[src/rtl/line_addr_gen_pkg.sv]
// Shared widths, derived constants and state type for the cache-line burst address generator.
package line_addr_gen_pkg;

  localparam int unsigned ADDRESS_BITS       = 32;
  localparam int unsigned OFFSET_BITS        = 6;
  localparam int unsigned INDEX_BITS         = 14;
  localparam int unsigned TAG_BITS           = 12;
  localparam int unsigned DEFAULT_WORD_BYTES = 4;

  // Word-select field width; kept at least one bit wide so ports never collapse to zero width.
  localparam int unsigned WSEL_BITS = OFFSET_BITS - $clog2(DEFAULT_WORD_BYTES);
  localparam int unsigned WSEL_W    = (WSEL_BITS > 0) ? WSEL_BITS : 1;

  typedef enum logic [0:0] {
    IDLE,
    BURST
  } line_state_e;

  function automatic int unsigned beats_per_line(input int unsigned wsel_bits);
    return 32'd1 << wsel_bits;
  endfunction

endpackage

[src/rtl/line_addr_gen_if.sv]
// Request and bus-beat signals between a line requester/consumer and the burst address generator.
interface line_addr_gen_if;
  import line_addr_gen_pkg::*;

  logic                    req_valid;
  logic                    req_ready;
  logic [TAG_BITS-1:0]     req_tag;
  logic [INDEX_BITS-1:0]   req_index;
  logic                    req_write;
  logic [WSEL_W-1:0]       req_word;

  logic                    bus_valid;
  logic                    bus_ready;
  logic [ADDRESS_BITS-1:0] bus_addr;
  logic                    bus_write;
  logic                    bus_last;
  logic                    done;

  // Generator side.
  modport slave (
    input  req_valid, req_tag, req_index, req_write, req_word, bus_ready,
    output req_ready, bus_valid, bus_addr, bus_write, bus_last, done
  );

  // Requester / downstream side.
  modport master (
    output req_valid, req_tag, req_index, req_write, req_word, bus_ready,
    input  req_ready, bus_valid, bus_addr, bus_write, bus_last, done
  );

endinterface

[src/rtl/line_addr_gen_address_compose.sv]
// Rebuilds a word-aligned byte address from tag, index and word fields; mirror of the address split.
module address_compose
  import line_addr_gen_pkg::*;
#(
  parameter int unsigned WordBytes = DEFAULT_WORD_BYTES
) (
  input  logic [TAG_BITS-1:0]     tag_i,
  input  logic [INDEX_BITS-1:0]   index_i,
  input  logic [WSEL_W-1:0]       word_i,
  output logic [ADDRESS_BITS-1:0] addr_o
);

  localparam int unsigned ByteBits = $clog2(WordBytes);
  localparam int unsigned WselBits = OFFSET_BITS - ByteBits;

  logic [ADDRESS_BITS-1:0] line_base;
  logic [ADDRESS_BITS-1:0] word_off;

  // Fields occupy disjoint bit ranges, so OR-ing them is a pure concatenation with no carry.
  always_comb begin
    line_base = ADDRESS_BITS'({tag_i, index_i}) << OFFSET_BITS;
  end

  if (WselBits > 0) begin : g_word
    always_comb begin
      word_off = ADDRESS_BITS'(word_i[WselBits-1:0]) << ByteBits;
    end
  end else begin : g_no_word
    always_comb begin
      word_off = '0;
    end
  end

  always_comb begin
    addr_o = line_base | word_off;
  end

endmodule

[src/rtl/line_addr_gen.sv]
// Burst address generator: walks every word of a cache line, critical word first for fills.
module line_addr_gen
  import line_addr_gen_pkg::*;
#(
  parameter int unsigned WORD_BYTES = DEFAULT_WORD_BYTES
) (
  input logic           clk,
  input logic           rst_n,
  line_addr_gen_if.slave lag
);

  localparam int unsigned WselBits = OFFSET_BITS - $clog2(WORD_BYTES);
  localparam int unsigned WselW    = (WselBits > 0) ? WselBits : 1;
  localparam int unsigned Beats    = beats_per_line(WselBits);
  localparam logic [WselW-1:0] LastBeat = WselW'(Beats - 1);

  line_state_e             state_q;
  logic [TAG_BITS-1:0]     tag_q;
  logic [INDEX_BITS-1:0]   index_q;
  logic                    write_q;
  logic [WselW-1:0]        word_q;
  logic [WselW-1:0]        beat_q;
  logic                    done_q;
  logic [WSEL_W-1:0]       word_addr;
  logic [ADDRESS_BITS-1:0] addr;

  always_ff @(posedge clk or negedge rst_n) begin
    if (!rst_n) begin
      state_q <= IDLE;
      tag_q   <= '0;
      index_q <= '0;
      write_q <= 1'b0;
      word_q  <= '0;
      beat_q  <= '0;
      done_q  <= 1'b0;
    end else begin
      done_q <= 1'b0;
      unique case (state_q)
        IDLE: begin
          if (lag.req_valid) begin
            tag_q   <= lag.req_tag;
            index_q <= lag.req_index;
            write_q <= lag.req_write;
            // Writebacks always stream the line in order from word 0.
            word_q  <= lag.req_write ? '0 : lag.req_word[WselW-1:0];
            beat_q  <= '0;
            state_q <= BURST;
          end
        end
        BURST: begin
          if (lag.bus_ready) begin
            if (beat_q == LastBeat) begin
              state_q <= IDLE;
              done_q  <= 1'b1;
            end else begin
              beat_q <= beat_q + 1'b1;
              // Natural overflow gives the wrap from the last word back to word 0.
              word_q <= word_q + 1'b1;
            end
          end
        end
        default: state_q <= IDLE;
      endcase
    end
  end

  always_comb begin
    word_addr            = '0;
    word_addr[WselW-1:0] = word_q;
  end

  address_compose #(
    .WordBytes (WORD_BYTES)
  ) u_address_compose (
    .tag_i   (tag_q),
    .index_i (index_q),
    .word_i  (word_addr),
    .addr_o  (addr)
  );

  always_comb begin
    lag.req_ready = (state_q == IDLE);
    lag.bus_valid = (state_q == BURST);
    lag.bus_last  = (state_q == BURST) && (beat_q == LastBeat);
    lag.bus_addr  = addr;
    lag.bus_write = write_q;
    lag.done      = done_q;
  end

endmodule

[src/flat_wrapper.sv]
// flat-port wrapper written by rule: the top's interface ports become plain ports
module line_addr_gen_flat import line_addr_gen_pkg::*;
#(
  parameter int unsigned WORD_BYTES = DEFAULT_WORD_BYTES
)
  (clk, rst_n, lag_req_valid, lag_req_tag, lag_req_index, lag_req_write, lag_req_word, lag_bus_ready, lag_req_ready, lag_bus_valid, lag_bus_addr, lag_bus_write, lag_bus_last, lag_done);
  line_addr_gen_if lag_i ();
  input logic clk;
  input logic rst_n;
  input wire logic [$bits(lag_i.req_valid)-1:0] lag_req_valid;
  input wire logic [$bits(lag_i.req_tag)-1:0] lag_req_tag;
  input wire logic [$bits(lag_i.req_index)-1:0] lag_req_index;
  input wire logic [$bits(lag_i.req_write)-1:0] lag_req_write;
  input wire logic [$bits(lag_i.req_word)-1:0] lag_req_word;
  input wire logic [$bits(lag_i.bus_ready)-1:0] lag_bus_ready;
  output wire logic [$bits(lag_i.req_ready)-1:0] lag_req_ready;
  output wire logic [$bits(lag_i.bus_valid)-1:0] lag_bus_valid;
  output wire logic [$bits(lag_i.bus_addr)-1:0] lag_bus_addr;
  output wire logic [$bits(lag_i.bus_write)-1:0] lag_bus_write;
  output wire logic [$bits(lag_i.bus_last)-1:0] lag_bus_last;
  output wire logic [$bits(lag_i.done)-1:0] lag_done;
  assign lag_i.req_valid = lag_req_valid;
  assign lag_i.req_tag = lag_req_tag;
  assign lag_i.req_index = lag_req_index;
  assign lag_i.req_write = lag_req_write;
  assign lag_i.req_word = lag_req_word;
  assign lag_i.bus_ready = lag_bus_ready;
  assign lag_req_ready = lag_i.req_ready;
  assign lag_bus_valid = lag_i.bus_valid;
  assign lag_bus_addr = lag_i.bus_addr;
  assign lag_bus_write = lag_i.bus_write;
  assign lag_bus_last = lag_i.bus_last;
  assign lag_done = lag_i.done;
  line_addr_gen #(.WORD_BYTES(WORD_BYTES)) u_core (.clk(clk), .rst_n(rst_n), .lag(lag_i));
endmodule
[config.mk]
export PLATFORM = asap7
export DESIGN_NAME = line_addr_gen_flat
export DESIGN_NICKNAME = d
export VERILOG_FILES = /design/src/rtl/line_addr_gen_pkg.sv /design/src/rtl/line_addr_gen_if.sv /design/src/rtl/line_addr_gen_address_compose.sv /design/src/rtl/line_addr_gen.sv /design/src/flat_wrapper.sv
export SDC_FILE = /design/constraint.sdc
export NUM_CORES = 1
export LEC_CHECK = 0
export ABC_AREA = 1
export ABC_CLOCK_PERIOD_IN_PS = 410
export BUFFER_PORTS_ARGS = -buffer_cell BUFx2_ASAP7_75t_R
export CAP_MARGIN = 10
export CORE_MARGIN = 1
export CORE_UTILIZATION = 45
export CORNER = TC
export CTS_CLUSTER_DIAMETER = 5
export DETAILED_ROUTE_END_ITERATION = 8
export GPL_TIMING_DRIVEN = 0
export PLACE_DENSITY_LB_ADDON = 0.1
export SLEW_MARGIN = 20
export SYNTH_ARGS = -nofsm -noshare
export SYNTH_HDL_FRONTEND = slang
export SYNTH_SLANG_ARGS = --single-unit
export TNS_END_PERCENT = 50
[constraint.sdc]
# times in ps, capacitances in fF
create_clock -name clk -period 410 [get_ports clk]
set_input_delay 20.5 -clock clk [delete_from_list [all_inputs] [get_ports clk]]
set_output_delay 20.5 -clock clk [all_outputs]
set_load 5 [all_outputs]
==> results of run 1 <==
-- worst max-delay path, cell delays in order (launching register included) --
cell and delay (ps):
DFFASRHQNx1 80, NOR2x1 27, NAND2x1 35, NOR2x1 16
BUFx2 30
-- cell families (layout without fill, tap and decap cells) --
group / Yosys count / count (layout) / share of synthesized area, %
AOI/OAI and AO/OA: 45 / 45 / 16.5
xor gates and xnor gates: 3 / 3 / 1.78
buffers and inverters: 51 / 187 / 12.7
DFF: 37 / 37 / 52.0
other: 2 / 39 / 0.324
and+or+nand+nor: 49 / 49 / 16.6
-- what timing repair did --
item                       4_1_cts  5_1_grt
hold buffers                    59        0
setup endpoints to repair        0        0
setup buffers                    0        0
hold endpoints to repair        70        0
-- routing by layer --
| layer | GRT usage, % | routed length (µm) | vias up |
|---|---|---|---|
| M1 | - | - | 864 |
| M2 | 14.9 | 194 | 1086 |
| M3 | 14.5 | 259 | 119 |
| M4 | 2.19 | 37 | 51 |
| M5 | 4.18 | 45 | 0 |
| M6 | 0 | 0 | 0 |
| M7 | 0 | 0 | - |
-- power breakdown --
group	internal (mW)	switching, mW	total (mW)
Sequential	0.185	0.0434	0.228
Clock	0.0239	0.0342	0.0581
Combinational	0.150	0.193	0.344
Total	0.359	0.271	0.630
-- cell type report --
| class | instances | area [µm²] |
|---|---|---|
| fillers | 331 | 17.7 |
| flip-flops and latches | 37 | 14.0 |
| multi-input cells | 97 | 9.43 |
| repair buffers | 128 | 9.33 |
| inverters | 41 | 1.95 |
| tie cells | 39 | 1.71 |
| well taps | 56 | 1.63 |
| plain buffers | 10 | 1.47 |
| clock buffers | 7 | 0.612 |
| clock inverters | 1 | 0.0729 |
-- state kept, by name (all words and copies together), names as in the netlist --
name	count
u_core.beat_q	4
u_core.index_q	14
u_core.lag.bus_valid	1
u_core.lag.bus_write	1
u_core.lag.done	1
u_core.tag_q	12
u_core.word_addr	4
-- final timing paths --
| path | start | to | slack (ps) | cells after the start |
|---|---|---|---|---|
| worst min register to register | u_core.beat_q[3] | u_core.beat_q[3] | 61 | 1 |
| max in group asynchronous | rst_n | u_core.lag.bus_valid | 367 | 2 |
| worst max-delay path | u_core.beat_q[0] | lag_bus_last | 148 | 4 |
| worst max register to register | u_core.lag.bus_valid | u_core.beat_q[0] | 180 | 7 |
| worst min-delay path | lag_req_write | u_core.lag.bus_write | 4 | 3 |
| min in group asynchronous | rst_n | u_core.tag_q[11] | 5 | 2 |
-- cell usage in the layout (no fill, tap or decap), drive strengths merged --
cell type,count
AND2,2
OAI22,1
BUF,145
AO21,30
OR4,1
TIEHI,37
TIELO,2
NAND3,1
INV,42
XOR2,2
AOI21,4
AND3,1
NOR2,33
OAI21,7
XNOR2,1
OA22,2
DFFASRHQN,37
NAND2,11
OA21,1
==> qor.csv, run 1 <==
stage;metric;value;unit
placed_design;dpl cell area;35.3;µm²
synth;Seq cells post-synth;37;
sta;final setup skew;5.32;ps
clock_tree;TritonCTS clock tree;built;
cells_and_area;share of layout cells above drive strength 1;44.4;%
placed_design;RePlAce Congestion;0.501;
clock_tree;Clock Path Buffers;2;
drt;Vias;2120;
sta;Slew Limit Fails;0;
global_route;GRT Util Overall;7.29;%
floorplanning;Core Region;58.0;µm²
critical_path;crit path DAT;241;ps
synth;syn avg cell area;0.144;µm²
critical_path;CP Class;reg -> out;
clock_tree;cts repair resizes;0;
critical_path;Crit Path Max Fanout;5;
cells_and_area;diodes inserted;0;
global_route;largest net degree at the start of global routing;38;
pwr;power consumption;0.630;mW
sta;final setup vio count;0;
floorplanning;Rows;28;
sta;final hold vios;0;
sta;Least-Margin Pin Slew;163;ps
sta;final worst-path cycle share;63.8;%
synth;Yosys cell types;28;
drt;First DRT Iteration DRCs;13;
drt;antenna-violating nets left;0;
clock_tree;H-tree Lvls;2;
cells_and_area;Area Overhead vs Synth;49.2;%
synth;asr flop ratio synth;100;%
drt;drt total wl;536;µm
cells_and_area;Final Util;69.4;%
cells_and_area;Finished Layout Cells;416;
min_path;Hold/Removal Path Class;in -> reg;
sta;fmax;3.82;GHz
sta;setup TNS;0;ps
global_route;grt total ovfl;0;
global_route;via count of the first global-routing pass;2171;
clock_tree;later-pin clock latency in the skew report;52;ps
floorplanning;die area;94.9;µm²
drt;via/cell ratio;5.10;
critical_path;startpoint types;flip-flop;
sta;Worst slew margin;49.0;%
pwr;Peak VDD IR;2970;µV
floorplanning;IO Pins;72;
cells_and_area;Post-Layout Inst Area;40.2;µm²
floorplanning;Die W;9.74;µm
floorplanning;Starting Density;46.5;%
floorplanning;chip height;9.74;µm
clock_tree;cts bufs inserted;5;
cells_and_area;NumNets Final;394;
placed_design;port bufs;69;
drt;Wirelength per Cell;1.29;µm
clock_tree;Root Driver;BUFx2;
clock_tree;TritonCTS Sinks;37;
clock_tree;Reg clk slew, reported paths;33;ps
sta;Final Hold Slack;4.46;ps
synth;cell taking the most area after synthesis;DFFASRHQNx1;
synth;synth top area cells;DFFASRHQNx1, NOR2x1, AO21x1;
global_route;first-pass GRT wire length;912;µm
placed_design;DP Worst Slack;183;ps
job;max cap viols;0;
outcome;status;finished, final reports clean;
synth;top cell type's share of synthesized area;52.0;%
synth;Synth top cells by count;DFFASRHQNx1, INVx1, NOR2x1, AO21x1, NAND2x1;
drt;1st-pass router iterations;2;
critical_path;Worst Path Required;390;ps
synth;area of the mapped netlist;27.0;µm²
synth;Most used DFF post-synth;DFFASRHQNx1;
placed_design;dpl cells;349;
critical_path;Critical Path End Type;output pin;
drt;DRC;0;
sta;RSZ-0062 raised after global routing;no;
sta;final critical-path required period;262;ps
synth;Seq/Total Area, Yosys;52.0;%
pwr;P per Cell Area;15600;nW/µm²
sta;worst setup margin;148;ps
pwr;LEAKAGE;28.3;nW
synth;Synth Instances;187;
synth;Synth warnings;1;
placed_design;HPWL after detailed placement;381;µm
(Power assumes the default switching activity.)
==> run 2, diff against run 1 <==
Settings changed: ABC_CLOCK_PERIOD_IN_PS 410 to 260.
Clock period 410 ps to 260 ps, I/O delays scaled along.
==> run 2 against run 1 <==
  * The flow now finishes with violations (negative hold slack)
  * Sequential power is 57% higher
  * Global-route usage hardly changed
  * Register-to-register slack worse by 150 ps
  * Die area stayed put
  * Wire length is 1.9% higher
  * Sequential share of layout area is 0.40 points lower
  * Critical path type unchanged
  * Largest power group unchanged
  * Highest routed layer unchanged
==> qor.csv, run 2 (synthesized netlist as in run 1, its figures left out) <==
stage;metric;value;unit;change
sta;Worst slew margin;48.3;%;-0.66 points
critical_path;Crit path largest cell delay;77;ps;-3 ps
sta;final setup skew;5.35;ps;+0.0349 ps
min_path;Hold/Removal Path Class;in -> async;;
sta;Least-Margin Pin Slew;165;ps;+2.11 ps
drt;drt total wl;546;µm;+1.9%
critical_path;Crit path max-delay family;flip-flops;;
cells_and_area;Post-Layout Inst Area;40.7;µm²;+1.2%
drt;First DRT Iteration DRCs;16;;+3
cells_and_area;footprint of the multi-input gates;9.43;µm²;unchanged
outcome;status;complete, but fails checks;;
global_route;GRT Util Overall;7.32;%;+0.030 points
pwr;LEAKAGE;28.8;nW;+1.9%
drt;Vias;2143;;+1.1%
sta;final setup vio count;0;;unchanged
placed_design;dpl cells;349;;unchanged
floorplanning;IO Pins;72;;unchanged
critical_path;CP Class;reg -> out;;
drt;via/cell ratio;5.08;;-0.35%
clock_tree;Reg clk slew, reported paths;33;ps;about the same
global_route;first-pass GRT wire length;915;µm;+0.33%
cells_and_area;share of layout cells above drive strength 1;45.4;%;+0.91 points
floorplanning;Starting Density;46.5;%;unchanged
drt;Wirelength per Cell;1.29;µm;+0.42%
clock_tree;TritonCTS clock tree;built;;
cells_and_area;diodes inserted;0;;unchanged
sta;final critical-path required period;246;ps;
outcome;failing checks;negative hold slack;;
cells_and_area;register area;14.0;µm²;unchanged
critical_path;CP cell instances;NOR2x1 -> NAND2x1 -> NOR2x1 -> BUFx2;;
clock_tree;cts repair resizes;0;;unchanged
critical_path;Bufs and invs on worst path;1;;unchanged
sta;fmax;4.07;GHz;
global_route;via count of the first global-routing pass;2191;;+0.92%
cells_and_area;Finished Layout Cells;422;;+1.4%
placed_design;port bufs;69;;unchanged
sta;Final Hold Slack;-2.01;ps;-6.47 ps
floorplanning;Core Region;58.0;µm²;unchanged
global_route;largest net degree at the start of global routing;38;;unchanged
cells_and_area;Final Util;70.2;%;+0.80 points
cells_and_area;commonest non-fill, non-tap cell in the layout;BUFx2;;
placed_design;HPWL after detailed placement;381;µm;unchanged
floorplanning;die area;94.9;µm²;unchanged
cells_and_area;NumNets Final;400;;+1.5%
drt;antenna-violating nets left;0;;unchanged
cells_and_area;Most flops, register;u_core.index_q;;
clock_tree;later-pin clock latency in the skew report;53;ps;about the same
critical_path;crit path DAT;233;ps;-8 ps
critical_path;Worst Path Required;247;ps;-143 ps
cells_and_area;biggest regs;u_core.index_q: 14 flops, u_core.tag_q: 12 flops;;
clock_tree;H-tree Lvls;2;;unchanged
clock_tree;Clock Path Buffers;2;;unchanged
critical_path;Crit-path slowest cell;DFFASRHQNx1;;
clock_tree;TritonCTS Sinks;37;;unchanged
global_route;grt total ovfl;0;;unchanged
pwr;P per Cell Area;24600;nW/µm²;+57%
clock_tree;Root Driver;BUFx2;;
placed_design;RePlAce Congestion;0.501;;unchanged
critical_path;Most Frequent Cell on Critical Path;NOR2x1;;
sta;final hold vios;3;;+3
floorplanning;chip height;9.74;µm;unchanged
drt;1st-pass router iterations;4;;+2
floorplanning;Rows;28;;unchanged
placed_design;dpl cell area;35.3;µm²;unchanged
sta;Slew Limit Fails;0;;unchanged
clock_tree;cts bufs inserted;5;;unchanged
critical_path;Crit Path Max Fanout;5;;unchanged
cells_and_area;Fillers;330;;-0.30%
cells_and_area;leading cell types in the layout, fill and taps excluded;BUFx2, INVx1, DFFASRHQNx1, TIEHIx1, NOR2x1;;
cells_and_area;Area Overhead vs Synth;50.9;%;
critical_path;Critical Path End Type;output pin;;
cells_and_area;max FFs per register;14;;unchanged
floorplanning;Die W;9.74;µm;unchanged
job;max cap viols;0;;unchanged
sta;final worst-path cycle share;94.6;%;
pwr;Peak VDD IR;4710;µV;+58%
critical_path;startpoint types;flip-flop;;
drt;DRC;0;;unchanged
run 2: worst paths after layout:
check,startpoint,endpoint,slack [ps],cells after the start
worst max-delay path,u_core.beat_q[1],lag_bus_last,14,4
worst min-delay path,rst_n,u_core.tag_q[11],-2,2
worst max register to register,u_core.lag.bus_valid,u_core.beat_q[0],29,7
worst min register to register,u_core.beat_q[3],u_core.beat_q[3],61,1
max in group asynchronous,rst_n,u_core.word_addr[0],222,2
min in group clk,lag_req_word[0],u_core.word_addr[0],5,5
run 2: area by class of cell:
cell class              count  share of cell area [%]
inverters                  41                    4.80
clock inverters             1                   0.179
well taps                  56                    4.01
repair buffers            134                    24.1
clock buffers               7                    1.50
tie cells                  39                    4.19
plain buffers              10                    3.62
flip-flops and latches     37                    34.5
multi-input cells          97                    23.2
run 2: metal layers:
| layer | wire (µm) | GRT usage (%) | up-vias | share of wire, % |
|---|---|---|---|---|
| M6 | 0 | 0 | 0 | 0 |
| M1 | - | - | 876 | - |
| M4 | 33 | 2.19 | 50 | 6.0 |
| M3 | 266 | 14.6 | 116 | 49 |
| M2 | 200 | 14.9 | 1101 | 37 |
| M7 | 0 | 0 | - | 0 |
| M5 | 46 | 4.22 | 0 | 8.4 |
run 2: where the power goes:
part	switching, mW	internal, mW
Sequential	0.0669	0.291
Clock	0.0543	0.0377
Combinational	0.309	0.243
Total	0.430	0.572
run 2: per-stage QoR:
stage	worst slack (ps)	power, mW	hold WS [ps]	setup TNS (ps)
4_1_cts	3.17	1.00	1.92	0
5_1_grt	-0.303	1.04	0.422	-0.303
3_5_place_dp	33.0	0.894	37.7	0
6_report	14.0	1.00	-2.01	0
3_3_place_gp	34.1	0.890	37.6	0
2_1_floorplan	13.7	0.769	-8.16	0
run 2: what timing repair did:
item / 4_1_cts / 5_1_grt
hold buffers: 63 / 0
setup endpoints to repair: 0 / 1
setup buffers: 0 / 2
hold endpoints to repair: 71 / 0
==> run 3, diff against run 2 <==
Settings changed: BUFFER_PORTS_ARGS -buffer_cell BUFx2_ASAP7_75t_R to unset, DONT_BUFFER_PORTS set to 1.
==> run 3 against run 2 <==
  * The flow now finishes without violations
  * Register-to-register slack worse by 25 ps
  * Cell area is 5.7% lower
  * Power is 5.7% lower
  * Critical path depth is 3 higher
  * Hold slack better by 2.8 ps
  * Clock skew is 1.0 ps lower
  * Utilization is 4.0 points lower
  * Non-clock buffer count is 34 lower
  * Largest power group unchanged
  * Highest routed layer unchanged
==> qor.csv, run 3 (synthesized netlist as in run 1, its figures left out) <==
stage;metric;value;unit;change
sta;final worst-path cycle share;98.4;%;+3.8 points
drt;1st-pass router iterations;4;;unchanged
cells_and_area;diodes inserted;0;;unchanged
global_route;via count of the first global-routing pass;2277;;+3.9%
sta;final critical-path required period;256;ps;+9.79 ps
cells_and_area;footprint of the multi-input gates;9.43;µm²;unchanged
drt;DRC;0;;unchanged
sta;Slew Limit Fails;0;;unchanged
drt;First DRT Iteration DRCs;46;;+30
sta;Least-Margin Pin Slew;162;ps;-2.98 ps
placed_design;RePlAce Congestion;0.520;;+3.9%
clock_tree;TritonCTS Sinks;37;;unchanged
floorplanning;chip height;9.74;µm;unchanged
cells_and_area;biggest regs;u_core.index_q: 14 flops, u_core.tag_q: 12 flops;;
critical_path;worst r2r src;u_core.lag.bus_valid;;
drt;M2 wire length;191;µm;-4.5%
drt;M3 WL;305;µm;+15%
global_route;largest net degree at the start of global routing;38;;unchanged
cells_and_area;Fillers;295;;-11%
sta;final setup vio count;0;;unchanged
clock_tree;Reg clk slew, reported paths;34;ps;about the same
drt;M4 wire length;45;µm;+36%
placed_design;port bufs;0;;-100%
clock_tree;TritonCTS clock tree;built;;
cells_and_area;commonest non-fill, non-tap cell in the layout;BUFx2;;
pwr;power consumption;0.945;mW;-5.7%
pwr;LEAKAGE;27.0;nW;-6.5%
drt;antenna-violating nets left;0;;unchanged
outcome;status;finished, final reports clean;;
sta;setup TNS;0;ps;unchanged
floorplanning;die area;94.9;µm²;unchanged
critical_path;FF-to-FF path depth;7;;unchanged
clock_tree;later-pin clock latency in the skew report;51;ps;about the same
critical_path;Critical Path End Type;flip-flop;;
clock_tree;H-tree Lvls;2;;unchanged
cells_and_area;Post-Layout Inst Area;38.4;µm²;-5.7%
clock_tree;Clock Path Buffers;2;;unchanged
cells_and_area;share of layout cells above drive strength 1;39.8;%;-5.6 points
critical_path;startpoint types;flip-flop;;
placed_design;dpl cell area;30.2;µm²;-14%
pwr;Peak VDD IR;4450;µV;-5.5%
cells_and_area;NumNets Final;366;;-8.5%
floorplanning;IO Pins;72;;unchanged
critical_path;CP Class;reg -> reg;;
global_route;first-pass GRT wire length;991;µm;+8.3%
drt;drt total wl;597;µm;+9.3%
critical_path;Reg2Reg Setup Slack;4;ps;-25 ps
pwr;P per Cell Area;24600;nW/µm²;about the same
sta;RSZ-0062 raised after global routing;yes;;
sta;Worst slew margin;49.3;%;+0.93 points
critical_path;terminus of the critical flop-to-flop path;u_core.beat_q[0];;
global_route;GRT Util Overall;8.11;%;+0.80 points
clock_tree;Root Driver;BUFx2;;
job;max cap viols;0;;unchanged
cells_and_area;Area Overhead vs Synth;42.4;%;
floorplanning;Rows;28;;unchanged
min_path;Hold/Removal Path Class;in -> async;;
critical_path;Worst Path Required;296;ps;+49 ps
placed_design;HPWL after detailed placement;388;µm;+1.8%
drt;Wirelength per Cell;1.54;µm;+19%
cells_and_area;Most flops, register;u_core.index_q;;
sta;final setup skew;4.33;ps;-1.02 ps
cells_and_area;leading cell types in the layout, fill and taps excluded;BUFx2, INVx1, DFFASRHQNx1, TIEHIx1, NOR2x1;;
drt;Vias;2122;;-0.98%
cells_and_area;register area;14.0;µm²;unchanged
critical_path;Crit Path Max Fanout;6;;+1
floorplanning;Die W;9.74;µm;unchanged
critical_path;crit path DAT;292;ps;+59 ps
sta;fmax;3.91;GHz;-3.8%
global_route;grt total ovfl;0;;unchanged
sta;worst setup margin;4.24;ps;-9.79 ps
floorplanning;Core Region;58.0;µm²;unchanged
placed_design;DP Worst Slack;-2.85;ps;-35.9 ps
drt;via/cell ratio;5.47;;+7.7%
floorplanning;Starting Density;46.5;%;unchanged
clock_tree;cts bufs inserted;5;;unchanged
sta;final hold vios;0;;-3
cells_and_area;max FFs per register;14;;unchanged
[run 3: worst max path at each step]
stage                     cells past startpoint  slack [ps]                 start                  end
after global placement                        8         0.9  u_core.lag.bus_valid  u_core.word_addr[1]
after CTS                                     7           2  u_core.lag.bus_valid     u_core.beat_q[0]
final                                         7           4  u_core.lag.bus_valid     u_core.beat_q[0]
after floorplan                               8          14  u_core.lag.bus_valid  u_core.word_addr[1]
after detailed placement                      8          -3  u_core.lag.bus_valid  u_core.word_addr[1]
after global routing                          8          -4  u_core.lag.bus_valid     u_core.beat_q[1]
[run 3: critical path, cell delays in order (launching register included)]
cell and delay, ps:
DFFASRHQNx1 91, BUFx12 42, INVx8 11, NAND2x2 14
INVx3 9, AOI21x1 21, BUFx6f 26, OA21x2 22
[run 3: layout make-up]
class | count | area share (%)
inverters | 41 | 5.09
repair buffers | 100 | 19.3
plain buffers | 10 | 4.06
tie cells | 39 | 4.44
clock inverters | 1 | 0.190
well taps | 56 | 4.25
clock buffers | 7 | 1.59
flip-flops and latches | 37 | 36.5
multi-input cells | 97 | 24.6
[run 3: what timing repair did]
action,in CTS,in global routing
cloned,1,0
setup endpoints to repair,6,19
gates resized for setup,3,1
hold endpoints to repair,73,0
setup buffers,3,0
pin swaps,1,1
hold buffers,96,0
[run 3: layer usage]
| metal | global-route usage [%] | share of wire (%) |
|---|---|---|
| M4 | 2.49 | 7.5 |
| M7 | 0 | 0 |
| M3 | 17.5 | 51 |
| M6 | 0 | 0 |
| M5 | 4.88 | 9.2 |
| M2 | 14.6 | 32 |
[run 3: stage by stage]
step	cells	hold WS, ps	utilization, %
2_1_floorplan	224	-8.16	-
3_3_place_gp	280	-7.47	52.1
3_5_place_dp	280	-7.46	52.1
4_1_cts	388	0.668	66.0
5_1_grt	388	2.82	66.2
6_report	388	0.796	66.2
[run 3: power breakdown]
group | switching, mW | total, mW | leakage (nW) | internal [mW]
clock | 0.0536 | 0.0913 | 0.725 | 0.0377
combinational | 0.297 | 0.492 | 19.6 | 0.195
sequential | 0.0709 | 0.362 | 6.58 | 0.291
